Note: the PDK is modified. The flow below ran on IHP SG13G2 with a modified .lib file, in which the cells' delays, pin capacitances and power were randomly rescaled. The results are therefore not those of the original IHP SG13G2. The other PDK files (.lef, .gds, wire RC) are unchanged.

===== src/rtl/ti_sbox_layer_seq.sv =====
// Streams NIBBLES shared nibbles through an external two-stage TI S-box; start-to-done NIBBLES+2 cycles.
// No backpressure: start is ignored while busy. Define TI_SBOX_REMASK_EN to refresh inter-stage shares with rnd.
module ti_sbox_layer_seq #(
  parameter int NIBBLES = 16,
  parameter int SHARES  = 3
) (
  input  logic                          clk,
  input  logic                          rst_n,
  input  logic                          start,
  input  logic [4*NIBBLES*SHARES-1:0]   state_in,
  output logic                          busy,
  output logic                          done,
  output logic [4*NIBBLES*SHARES-1:0]   state_out,
  output logic [4*SHARES-1:0]           s1_in,
  input  logic [4*SHARES-1:0]           s1_out,
  output logic [4*SHARES-1:0]           s2_in,
  input  logic [4*SHARES-1:0]           s2_out,
  input  logic [4*(SHARES-1)-1:0]       rnd,
  output logic                          rnd_used
);

  localparam int PW = $clog2(NIBBLES);
  localparam int SW = 4 * NIBBLES;

  typedef enum logic [1:0] {IDLE, RUN, DRAIN, DONE} fsm_t;

  fsm_t                          fsm_q, fsm_d;
  logic [4*NIBBLES*SHARES-1:0]   state_q, state_d;
  logic [4*SHARES-1:0]           mid_q, mid_d;
  logic [PW-1:0]                 mid_idx_q, mid_idx_d;
  logic                          mid_vld_q, mid_vld_d;
  logic [PW-1:0]                 ptr_q, ptr_d;
  logic [3:0]                    rnd_acc;

  always_ff @(posedge clk) begin
    if (!rst_n) begin
      fsm_q     <= IDLE;
      state_q   <= '0;
      mid_q     <= '0;
      mid_idx_q <= '0;
      mid_vld_q <= 1'b0;
      ptr_q     <= '0;
    end else begin
      fsm_q     <= fsm_d;
      state_q   <= state_d;
      mid_q     <= mid_d;
      mid_idx_q <= mid_idx_d;
      mid_vld_q <= mid_vld_d;
      ptr_q     <= ptr_d;
    end
  end

  always_comb begin
    fsm_d     = fsm_q;
    state_d   = state_q;
    mid_d     = mid_q;
    mid_idx_d = mid_idx_q;
    mid_vld_d = mid_vld_q;
    ptr_d     = ptr_q;
    rnd_acc   = 4'h0;
    s1_in     = '0;
    s2_in     = '0;

    // Write-back of the previous nibble overlaps the read of the next one; indices always differ.
    if (mid_vld_q) begin
      s2_in = mid_q;
      for (int s = 0; s < SHARES; s++) begin
        state_d[s*SW + 4*int'(mid_idx_q) +: 4] = s2_out[4*s +: 4];
      end
    end

    case (fsm_q)
      IDLE: begin
        if (start) begin
          state_d = state_in;
          ptr_d   = '0;
          fsm_d   = RUN;
        end
      end
      RUN: begin
        for (int s = 0; s < SHARES; s++) begin
          s1_in[4*s +: 4] = state_q[s*SW + 4*int'(ptr_q) +: 4];
        end
        mid_d = s1_out;
`ifdef TI_SBOX_REMASK_EN
        // Fresh masks cancel in the share XOR, so the unshared value is unchanged.
        for (int k = 0; k < SHARES-1; k++) begin
          mid_d[4*k +: 4] = mid_d[4*k +: 4] ^ rnd[4*k +: 4];
          rnd_acc         = rnd_acc ^ rnd[4*k +: 4];
        end
        mid_d[4*(SHARES-1) +: 4] = mid_d[4*(SHARES-1) +: 4] ^ rnd_acc;
`endif
        mid_idx_d = ptr_q;
        mid_vld_d = 1'b1;
        if (int'(ptr_q) == NIBBLES-1) begin
          fsm_d = DRAIN;
        end else begin
          ptr_d = ptr_q + 1'b1;
        end
      end
      DRAIN: begin
        mid_vld_d = 1'b0;
        fsm_d     = DONE;
      end
      DONE: begin
        fsm_d = IDLE;
      end
      default: fsm_d = IDLE;
    endcase
  end

`ifdef TI_SBOX_REMASK_EN
  assign rnd_used = (fsm_q == RUN);
`else
  logic unused_rnd;
  assign unused_rnd = ^{rnd, rnd_acc};
  assign rnd_used   = 1'b0;
`endif

  assign busy      = (fsm_q == RUN) || (fsm_q == DRAIN);
  assign done      = (fsm_q == DONE);
  assign state_out = state_q;

endmodule


===== config.mk =====
export PLATFORM = ihp-sg13g2
export DESIGN_NAME = ti_sbox_layer_seq
export DESIGN_NICKNAME = d
export VERILOG_FILES = /design/src/rtl/ti_sbox_layer_seq.sv
export SDC_FILE = /design/constraint.sdc
export NUM_CORES = 1
export LEC_CHECK = 0
export BUFFER_PORTS_ARGS = -buffer_cell sg13g2_buf_2
export CAP_MARGIN = 25
export CORE_ASPECT_RATIO = 1.5
export CORE_MARGIN = 20
export CORE_UTILIZATION = 45
export CTS_CLUSTER_DIAMETER = 120
export DETAILED_ROUTE_END_ITERATION = 6
export LIB_FILES = /design/modified/sg13g2_stdcell_typ_1p20V_25C.lib
export PLACE_DENSITY_LB_ADDON = 0.05
export SYNTH_ARGS = -nofsm -noshare
export SYNTH_HDL_FRONTEND = slang
export SYNTH_SLANG_ARGS = --single-unit

===== constraint.sdc =====
create_clock -name clk -period 1.85 [get_ports clk]
set_input_delay 0.37 -clock clk [delete_from_list [all_inputs] [get_ports clk]]
set_output_delay 0.37 -clock clk [all_outputs]
set_load 0.1 [all_outputs]

===== ihp-sg13g2_excerpts/config.mk =====
# Some lines of ihp-sg13g2/config.mk
# The design's config.mk overrides what is set with ?=.
export DONT_USE_CELLS += \
sg13g2_lgcp_1 \
sg13g2_sighold \
sg13g2_slgcp_1 \
sg13g2_dfrbp_2
export IO_PLACER_V ?= Metal2
export IO_PLACER_H ?= Metal3
export MIN_ROUTING_LAYER    ?= Metal2
export MAX_ROUTING_LAYER    ?= Metal5

===== ihp-sg13g2_excerpts/tech.lef =====
# Some lines of ihp-sg13g2/lef/sg13g2_tech.lef
LAYER Metal1
  TYPE ROUTING ;
  DIRECTION HORIZONTAL ;
  PITCH 0.42 ;
  WIDTH 0.16 ;
END Metal1
LAYER Metal2
  TYPE ROUTING ;
  DIRECTION VERTICAL ;
  PITCH 0.48 ;
  WIDTH 0.20 ;
END Metal2
LAYER Metal3
  TYPE ROUTING ;
  DIRECTION HORIZONTAL ;
  PITCH 0.42 ;
  WIDTH 0.20 ;
END Metal3
LAYER Metal4
  TYPE ROUTING ;
  DIRECTION VERTICAL ;
  PITCH 0.48 ;
  WIDTH 0.20 ;
END Metal4
LAYER Metal5
  TYPE ROUTING ;
  DIRECTION HORIZONTAL ;
  PITCH 0.42 ;
  WIDTH 0.20 ;
END Metal5
# Some lines of ihp-sg13g2/lef/sg13g2_stdcell.lef
SITE CoreSite
  CLASS CORE ;
  SIZE 0.48 BY 3.78 ;
END CoreSite

===== ihp-sg13g2_excerpts/setRC.tcl =====
# Some lines of ihp-sg13g2/setRC.tcl
# Resistance in kohm and capacitance in pF, per um of wire. Final timing uses extracted values instead.
set_layer_rc -layer Metal2 -resistance 2.53519E-03 -capacitance 1.69121E-04
set_layer_rc -layer Metal3 -resistance 1.54329E-03 -capacitance 1.82832E-04
set_layer_rc -layer Metal4 -resistance 6.31424E-04 -capacitance 1.66454E-04
set_layer_rc -layer Metal5 -resistance 6.84051E-04 -capacitance 8.57431E-05
set_wire_rc -signal -resistance 2.07259E-03 -capacitance 1.73072E-04
set_wire_rc -clock -resistance 2.48603E-03 -capacitance 1.44812E-04

===== ihp-sg13g2_excerpts/modified/cells.lib =====
/* modified .lib (not the original values) */
/* An excerpt, not the whole library; the values are the modified ones that the flow read. It holds,
   for a selection of cell families, the type with the most total area after synthesis. Some cells
   of the worst setup path after synthesis are included. Some of that path's arcs have their delay
   table, with only the index points near the path's slews and loads. Where several tables fit an
   arc's edges, the slowest sets its delay; tables that set no delay on this path are left out.
   Further tables are examples, with their first few index points only. Other cells, attributes and
   tables are omitted. */
/* /design/modified/sg13g2_stdcell_typ_1p20V_25C.lib (modified) */
library (sg13g2_stdcell_typ_1p20V_25C) {
  delay_model : table_lookup;
  capacitive_load_unit (1,pf);
  leakage_power_unit : "1pW";
  time_unit : "1ns";
  voltage_unit : "1V";
  input_threshold_pct_fall : 50;
  input_threshold_pct_rise : 50;
  nom_voltage : 1.2;
  output_threshold_pct_fall : 50;
  output_threshold_pct_rise : 50;
  slew_lower_threshold_pct_fall : 20;
  slew_lower_threshold_pct_rise : 20;
  slew_upper_threshold_pct_fall : 80;
  slew_upper_threshold_pct_rise : 80;
  power_lut_template (POWER_7x7ds1) {
    variable_1 : input_transition_time;
    variable_2 : total_output_net_capacitance;
  }
  lu_table_template (TIMING_DELAY_7x7ds1) {
    variable_1 : input_net_transition;
    variable_2 : total_output_net_capacitance;
  }
  power_lut_template (passive_POWER_7x1ds1) {
    variable_1 : input_transition_time;
  }
  cell (sg13g2_a21oi_1) {
    area : 9.072;
    pin (Y) {
      direction : "output";
      function : "!((A1*A2)+B1)";
      timing () {
        related_pin : "A2";
        timing_sense : negative_unate;
        timing_type : combinational;
        cell_fall (TIMING_DELAY_7x7ds1) {
          index_1 ("0.0186, 0.0966");
          index_2 ("0.001, 0.0234, 0.039");
          values ( \
            "0.029734, 0.0940052, 0.137532", \
            "0.0493171, 0.119396, 0.163284" \
          );
        }
      }
    }
    pin (A1) {
      direction : "input";
      capacitance : 0.00415921;
    }
    pin (A2) {
      direction : "input";
      capacitance : 0.0042083;
    }
    pin (B1) {
      direction : "input";
      capacitance : 0.00397204;
    }
  }
  cell (sg13g2_a221oi_1) {
    area : 14.5152;
    cell_leakage_power : 123.128;
    pin (Y) {
      direction : "output";
      function : "!((A1*A2)+(B1*B2)+C1)";
      internal_power () {
        related_pin : "C1";
        rise_power (POWER_7x7ds1) {
          index_1 ("0.0186, 0.0966, 0.174");
          index_2 ("0.001, 0.0234, 0.039");
          values ( \
            "0.00235232, 0.00254955, 0.00255021", \
            "0.00226188, 0.00239871, 0.00242054", \
            "0.00234684, 0.00240183, 0.00238298" \
          );
        }
      }
    }
    pin (A1) {
      direction : "input";
      capacitance : 0.00409384;
    }
    pin (A2) {
      direction : "input";
      capacitance : 0.00414341;
    }
    pin (B1) {
      direction : "input";
      capacitance : 0.00403585;
    }
    pin (B2) {
      direction : "input";
      capacitance : 0.00416841;
    }
    pin (C1) {
      direction : "input";
      capacitance : 0.00394114;
    }
  }
  cell (sg13g2_and2_1) {
    area : 9.072;
    cell_leakage_power : 121.097;
    pin (X) {
      direction : "output";
      function : "(A*B)";
      timing () {
        related_pin : "A";
        timing_sense : positive_unate;
        timing_type : combinational;
        cell_rise (TIMING_DELAY_7x7ds1) {
          index_1 ("0.0186, 0.0966, 0.174");
          index_2 ("0.001, 0.0234, 0.039");
          values ( \
            "0.0411044, 0.0837508, 0.110847", \
            "0.0610621, 0.104312, 0.131361", \
            "0.0741588, 0.117921, 0.14511" \
          );
        }
      }
    }
    pin (A) {
      direction : "input";
      capacitance : 0.00279682;
    }
    pin (B) {
      direction : "input";
      capacitance : 0.00278973;
    }
  }
  cell (sg13g2_buf_2) {
    area : 9.072;
    cell_leakage_power : 268.687;
    pin (X) {
      direction : "output";
      function : "A";
      timing () {
        related_pin : "A";
        timing_sense : positive_unate;
        timing_type : combinational;
        cell_rise (TIMING_DELAY_7x7ds1) {
          index_1 ("0.0186, 0.0966");
          index_2 ("0.001, 0.0468, 0.078, 0.1296");
          values ( \
            "0.045976, 0.103486, 0.139373, 0.198373", \
            "0.0766769, 0.135073, 0.170921, 0.22988" \
          );
        }
      }
    }
    pin (A) {
      direction : "input";
      capacitance : 0.00295976;
    }
  }
  cell (sg13g2_dfrbpq_1) {
    area : 48.9888;
    cell_leakage_power : 362.466;
    pin (Q) {
      direction : "output";
      function : "IQ";
      timing () {
        related_pin : "CLK";
        timing_sense : non_unate;
        timing_type : rising_edge;
        cell_rise (TIMING_DELAY_7x7ds1) {
          index_1 ("0.0186, 0.0966");
          index_2 ("0.001, 0.0234, 0.039");
          values ( \
            "0.101603, 0.144011, 0.172167", \
            "0.126024, 0.168806, 0.197037" \
          );
        }
      }
    }
    pin (CLK) {
      direction : "input";
      capacitance : 0.00318513;
      internal_power () {
        rise_power (passive_POWER_7x1ds1) {
          index_1 ("0.0186, 0.0966");
          values ( \
            "0.0106049, 0.0102341" \
          );
        }
      }
    }
    pin (D) {
      direction : "input";
      capacitance : 0.00163256;
    }
    pin (RESET_B) {
      direction : "input";
      capacitance : 0.00584966;
    }
    ff (IQ,IQN) {
      clear : "RESET_B'";
      clocked_on : "CLK";
      next_state : "D";
    }
  }
  cell (sg13g2_inv_1) {
    area : 5.4432;
    cell_leakage_power : 59.223;
    pin (Y) {
      direction : "output";
      function : "!(A)";
      timing () {
        related_pin : "A";
        timing_sense : negative_unate;
        timing_type : combinational;
        cell_rise (TIMING_DELAY_7x7ds1) {
          index_1 ("0.0186, 0.0966, 0.174");
          index_2 ("0.001, 0.0234");
          values ( \
            "0.0168631, 0.0696155", \
            "0.0326634, 0.104451", \
            "0.0405566, 0.132045" \
          );
        }
      }
    }
    pin (A) {
      direction : "input";
      capacitance : 0.00364166;
    }
  }
  cell (sg13g2_mux4_1) {
    area : 38.1024;
    cell_leakage_power : 678.864;
    pin (X) {
      direction : "output";
      function : "(A0*(!S0*!S1))+(A1*(S0*!S1))+(A2*(!S0*S1))+(A3*(S0*S1))";
      timing () {
        related_pin : "S0";
        timing_sense : positive_unate;
        timing_type : combinational;
        when : "(!A2 * A3 * S1)";
        cell_rise (TIMING_DELAY_7x7ds1) {
          index_1 ("0.174, 0.3294");
          index_2 ("0.001, 0.0234, 0.039");
          values ( \
            "0.114414, 0.164751, 0.192368", \
            "0.140863, 0.193621, 0.221428" \
          );
        }
      }
    }
    pin (A0) {
      direction : "input";
      capacitance : 0.0035893;
    }
    pin (A1) {
      direction : "input";
      capacitance : 0.00356006;
    }
    pin (A2) {
      direction : "input";
      capacitance : 0.00358755;
    }
    pin (A3) {
      direction : "input";
      capacitance : 0.00366722;
    }
    pin (S0) {
      direction : "input";
      capacitance : 0.0106409;
    }
    pin (S1) {
      direction : "input";
      capacitance : 0.00647328;
    }
  }
  cell (sg13g2_nand2_1) {
    area : 7.2576;
    cell_leakage_power : 113.744;
    pin (Y) {
      direction : "output";
      function : "!(A*B)";
      timing () {
        related_pin : "A";
        timing_sense : negative_unate;
        timing_type : combinational;
        cell_rise (TIMING_DELAY_7x7ds1) {
          index_1 ("0.0186, 0.0966, 0.174");
          index_2 ("0.001, 0.0234");
          values ( \
            "0.0197647, 0.0755685", \
            "0.0380239, 0.112676", \
            "0.047136, 0.142078" \
          );
        }
      }
    }
    pin (A) {
      direction : "input";
      capacitance : 0.00317452;
    }
    pin (B) {
      direction : "input";
      capacitance : 0.00327593;
    }
  }
  cell (sg13g2_nor2_1) {
    area : 7.2576;
    cell_leakage_power : 58.8757;
    pin (Y) {
      direction : "output";
      function : "!(A+B)";
      timing () {
        related_pin : "A";
        timing_sense : negative_unate;
        timing_type : combinational;
        cell_rise (TIMING_DELAY_7x7ds1) {
          index_1 ("0.0186, 0.0966, 0.174");
          index_2 ("0.001, 0.0234");
          values ( \
            "0.0398505, 0.164271", \
            "0.0623301, 0.193838", \
            "0.0745446, 0.219636" \
          );
        }
      }
      internal_power () {
        related_pin : "B";
        rise_power (POWER_7x7ds1) {
          index_1 ("0.0186, 0.0966");
          index_2 ("0.001, 0.0234");
          values ( \
            "0.00148145, 0.00175854", \
            "0.00142613, 0.00159055" \
          );
        }
      }
    }
    pin (A) {
      direction : "input";
      capacitance : 0.00422655;
    }
    pin (B) {
      direction : "input";
      capacitance : 0.00405749;
    }
  }
  cell (sg13g2_o21ai_1) {
    area : 9.072;
    cell_leakage_power : 107.644;
    pin (Y) {
      direction : "output";
      function : "!((A1+A2)*B1)";
      timing () {
        related_pin : "A2";
        timing_sense : negative_unate;
        timing_type : combinational;
        cell_rise (TIMING_DELAY_7x7ds1) {
          index_1 ("0.0186, 0.0966, 0.174");
          index_2 ("0.0648, 0.108");
          values ( \
            "0.395875, 0.629831", \
            "0.424393, 0.658887", \
            "0.452264, 0.686753" \
          );
        }
      }
    }
    pin (A1) {
      direction : "input";
      capacitance : 0.00418072;
    }
    pin (A2) {
      direction : "input";
      capacitance : 0.00414234;
    }
    pin (B1) {
      direction : "input";
      capacitance : 0.00397994;
    }
  }
  cell (sg13g2_or2_1) {
    area : 9.072;
    cell_leakage_power : 168.896;
    pin (X) {
      direction : "output";
      function : "(A+B)";
      timing () {
        related_pin : "A";
        timing_sense : positive_unate;
        timing_type : combinational;
        cell_rise (TIMING_DELAY_7x7ds1) {
          index_1 ("0.0186, 0.0966, 0.174");
          index_2 ("0.001, 0.0234, 0.039");
          values ( \
            "0.0326927, 0.0709578, 0.0961489", \
            "0.0542476, 0.0928162, 0.118038", \
            "0.0681483, 0.107221, 0.132419" \
          );
        }
      }
    }
    pin (A) {
      direction : "input";
      capacitance : 0.00306125;
    }
    pin (B) {
      direction : "input";
      capacitance : 0.00284843;
    }
  }
  cell (sg13g2_tiehi) {
    area : 7.2576;
    cell_leakage_power : 51.0982;
    pin (L_HI) {
      direction : "output";
      function : "1";
    }
  }
  cell (sg13g2_xor2_1) {
    area : 14.5152;
    cell_leakage_power : 133.068;
    pin (X) {
      direction : "output";
      function : "(A^B)";
      timing () {
        related_pin : "A";
        timing_sense : non_unate;
        timing_type : combinational;
        cell_rise (TIMING_DELAY_7x7ds1) {
          index_1 ("0.0186, 0.0966");
          index_2 ("0.001, 0.0234");
          values ( \
            "0.0552026, 0.179227", \
            "0.0820992, 0.210341" \
          );
        }
      }
    }
    pin (A) {
      direction : "input";
      capacitance : 0.00654961;
    }
    pin (B) {
      direction : "input";
      capacitance : 0.0058546;
    }
  }
}

(results with the modified .lib)
The excerpt's cells in the synthesized netlist
Instances and area: dfrbpq_1 (count 215, area 10532.6 um^2); a221oi_1 (count 154, area 2235.3 um^2); nor2_1 (count 255, area 1850.7 um^2); mux4_1 (count 36, area 1371.7 um^2); buf_2 (count 72, area 653.2 um^2); a21oi_1 (count 44, area 399.2 um^2); o21ai_1 (count 34, area 308.4 um^2); nand2_1 (count 38, area 275.8 um^2); and2_1 (count 23, area 208.7 um^2); inv_1 (count 4, area 21.8 um^2); or2_1 (count 2, area 18.1 um^2); xor2_1 (count 1, area 14.5 um^2); tiehi (count 1, area 7.3 um^2); other types (21) (count 503, area 5196.1 um^2); total (count 1382, area 23093.4 um^2).

Cell delays on the worst setup path before layout
OpenSTA, ideal clock, no wires.

Path type: register to output. Launch clock arrival: 0.0000 ns.

Arcs: dfrbpq_1 (pins CLK to Q, transitions rise to rise, slew at the input 0.0000 ns, load capacitance 0.0030 pF, arc delay 0.0996 ns); buf_2 (pins A to X, transitions rise to rise, slew at the input 0.0162 ns, load capacitance 0.0217 pF, arc delay 0.0710 ns); buf_4 (pins A to X, transitions rise to rise, slew at the input 0.0453 ns, load capacitance 0.0825 pF, arc delay 0.1247 ns); buf_2 (pins A to X, transitions rise to rise, slew at the input 0.0793 ns, load capacitance 0.1084 pF, arc delay 0.1987 ns); mux4_1 (pins S0 to X, transitions rise to rise, slew at the input 0.1874 ns, load capacitance 0.0043 pF, arc delay 0.1241 ns); a21oi_1 (pins A2 to Y, transitions rise to fall, slew at the input 0.0264 ns, load capacitance 0.0039 pF, arc delay 0.0401 ns); o21ai_1 (pins A2 to Y, transitions fall to rise, slew at the input 0.0505 ns, load capacitance 0.1000 pF, arc delay 0.5984 ns).

Data arrival time: 1.2565 ns. Required time: 1.4800 ns. Slack: 0.2235 ns.

(results with the modified .lib)
==> reports/results.ini <==
[timing]
timing.final.crit_period_ns = 1.747
layout_setup_ws_ns = 0.1026
max_clock_freq_ghz = 0.5723
worstMarginPinSlew_ns = 0.3649
slew_headroom_pct = 85.45
timing.final.max_slew_violations = 0
report.final.hold_viol_count = 0
min_period_over_period_pct = 94.45
skew_ns = 0.01254
setup-tns-final_ns = 0
setup_repair_after_global_routing_missed_its_margin = false
finish_stage_setup_viols = 0
max_fanout_violation_count = 0

[place]
pre_cts_ws_ns = 0.2850
dp.cells = 2101
detailed_place_hpwl_um = 63970
buffer_ports.inserted = 436
gp_congestion = 0.5955

[outcome]
status = finished, final reports clean

[floorplanning]
start_util_pct = 45.92
die_area_mm2 = 0.07142
x_dimension_of_the_die_um = 225.0
fp.dieH_um = 317.5
num_io_pins = 446
std_cell_rows = 72
floorplan.core_area_mm2 = 0.05030
tap_cells = 0

[min_path]
path_class_of_the_lowest_slack_min_delay_path = flip-flop to flip-flop
hold_path_end = mid_q[11]
min-delay-start = mid_q[11]
hold-path-cell-count = 2

[logic_synthesis]
yosys_warnings = 1
synth.area.top_cells = dfrbpq_1 46%, a221oi_1 9.7%, nor2_1 8.0%
postSynth.topFlopCell = dfrbpq_1
syn_area_mm2 = 0.02309
synth_cell_types = 34
synth_cells = 1382
synth_top_area_cell = dfrbpq_1
ys_ff_latch = 215
syn-mean-instance-area_um2 = 16.71
share_of_the_synthesized_area_in_the_top_cell_type_pct = 45.61
synth_seq_area_share_pct = 45.61

[setup_path]
critical_path_arrival_ns = 1.38
critPathLaunchType = flip-flop
worst_r2r_startpoint = mid_idx_q[2]
critical_path_class = flip-flop to output pin
cp_required_ns = 1.48
regToRegSetupSlack_ns = 0.43
endpoint_kind = output pin
crit_path_max_fanout = 8
reg2reg_depth = 7
r2r-end = state_out[163]

[clock_network]
tritoncts_clock_tree = done
cts_htree_levels = 2
cts_hold_repair.buffers = 0
clk_pin_slew_worst_paths_ns = 0.02
ctsLongestPathBuffers = 3
cts.sink_count = 215
tritoncts.num_buffers = 32
worstSkewPairLatency_ns = 0.26
clk_root_buffer_cell = buf_8

[drt]
totalWireLength_um = 76370
detail_route.iter0.violations = 1011
via_total_after_detailed_routing = 12960
postRouteAntennaNets = 0
drt_first_pass_iters = 5
drt-wirelength-per-cell_um = 35.77
drc = 0
vias_per_cell = 6.070

[global_routing]
grt_max_degree = 9
globalRouteOverflowTotal = 0
first_global_vias = 13110
grt_first_pass_wirelength_um = 107800
grt_antenna_before_repair = 0
global_route.usage.total_pct = 13.63

[final_layout]
final_cells = 2135
most_frequent_cells_in_the_layout = 441 x buf_2, 254 x nor2_1, 215 x dfrbpq_1, 215 x tiehi, 205 x buf_1
final_core_utilization_pct = 60.90
design.final.nets = 2362
post_route_cells_drive_above_1_share_pct = 24.22
antenna_cells_inserted = 0
area.growth.synth_to_final_pct = 32.63
layout_commonest_cell = buf_2

[job]
max_cap_violations = 0

[power]
power_per_cell_area_mw_per_mm2 = 485.1
irDropWorstVdd_mv = 22.65
total_leakage_power_nw = 1318

==> sequential cells by signal (all words and copies together), names as in the netlist <==
signal     flops
mid_idx_q      4
mid_q         12
state_out    192
ptr_q          4
mid_vld_q      1
fsm_q          2
==> worst max-delay path by stage <==
| stage | start | to | slack [ns] | cells after the start |
|---|---|---|---|---|
| after floorplan | ptr_q[2] | s1_in[9] | 0.22 | 6 |
| after global placement | fsm_q[0] | s1_in[1] | 0.29 | 6 |
| after detailed placement | fsm_q[1] | s1_in[2] | 0.29 | 6 |
| after CTS | ptr_q[2] | s1_in[2] | 0.02 | 5 |
| after global routing | ptr_q[2] | s1_in[8] | 0.006 | 7 |
| final | ptr_q[2] | s1_in[5] | 0.10 | 7 |
==> area by class of cell <==
| class | count | area (um2) |
|---|---|---|
| Clock inverter | 1 | 5.443 |
| Clock buffer | 33 | 1388 |
| Timing Repair Buffer | 666 | 6105 |
| Sequential cell | 215 | 10530 |
| Tie cell | 216 | 1568 |
| Multi-Input combinational cell | 1000 | 11010 |
| Fill cell | 2755 | 19670 |
| Inverter | 4 | 21.77 |
==> power by group <==
| group | total, mW | switching, mW | internal [mW] |
|---|---|---|---|
| logic | 4.25 | 3.34 | 0.918 |
| registers | 7.12 | 0.396 | 6.73 |
| clock network | 3.48 | 1.52 | 1.96 |
| total | 14.9 | 5.25 | 9.61 |
==> kinds of logic (layout without fill, tap and decap cells) <==
| family | after synthesis | in the layout | share of synthesized area [%] |
|---|---|---|---|
| AOI/OAI and AO/OA | 241 | 241 | 13.17 |
| muxes | 85 | 85 | 9.790 |
| and+or+nand+nor | 673 | 673 | 24.55 |
| xor gates and xnor gates | 1 | 1 | 0.06285 |
| other | 2 | 216 | 0.06285 |
| buffers and inverters | 165 | 704 | 6.749 |
| DFF | 215 | 215 | 45.61 |
==> synth_stat cells, types with 10 or more instances <==
cell type / instances
o21ai_1: 34
nand2_1: 38
a221oi_1: 154
a21oi_1: 44
dfrbpq_1: 215
mux4_1: 36
buf_2: 72
nor2b_1: 121
buf_8: 10
nand2b_1: 19
nor2_1: 255
mux2_1: 49
and2_1: 23
buf_1: 73
nor3_1: 190
==> layer usage <==
metal | routed length (um) | vias up | GRT usage, %
Metal4 | 4325 | 2 | 0.9198
Metal1 | - | 6503 | -
Metal2 | 37360 | 5969 | 32.89
Metal3 | 34660 | 486 | 21.90
Metal5 | 23 | - | 0
==> critical path: stages, from the launching register on <==
cell and delay, ns:
dfrbpq_1 0.23, buf_4 0.16, buf_2 0.16, buf_1 0.12, mux4_1 0.07, a21oi_1 0.05
o21ai_1 0.20, buf_16 0.12
==> stage by stage <==
stage	area, um2	total power [mW]	hold slack (ns)
2_1_floorplan	24650	10.17	0.1883
3_3_place_gp	29200	11.35	0.1939
3_5_place_dp	29200	11.39	0.1964
4_1_cts	30600	14.86	0.2004
5_1_grt	30630	15.30	0.2091
6_report	30630	14.86	0.1987
==> repair_timing <==
item	4_1_cts	5_1_grt
endpoints found under the hold margin	0	0
pin swaps	0	3
endpoints found under the setup margin	2	9
gates resized for setup	1	9
setup buffers	0	0
Power figures use the tool's default switching activity.
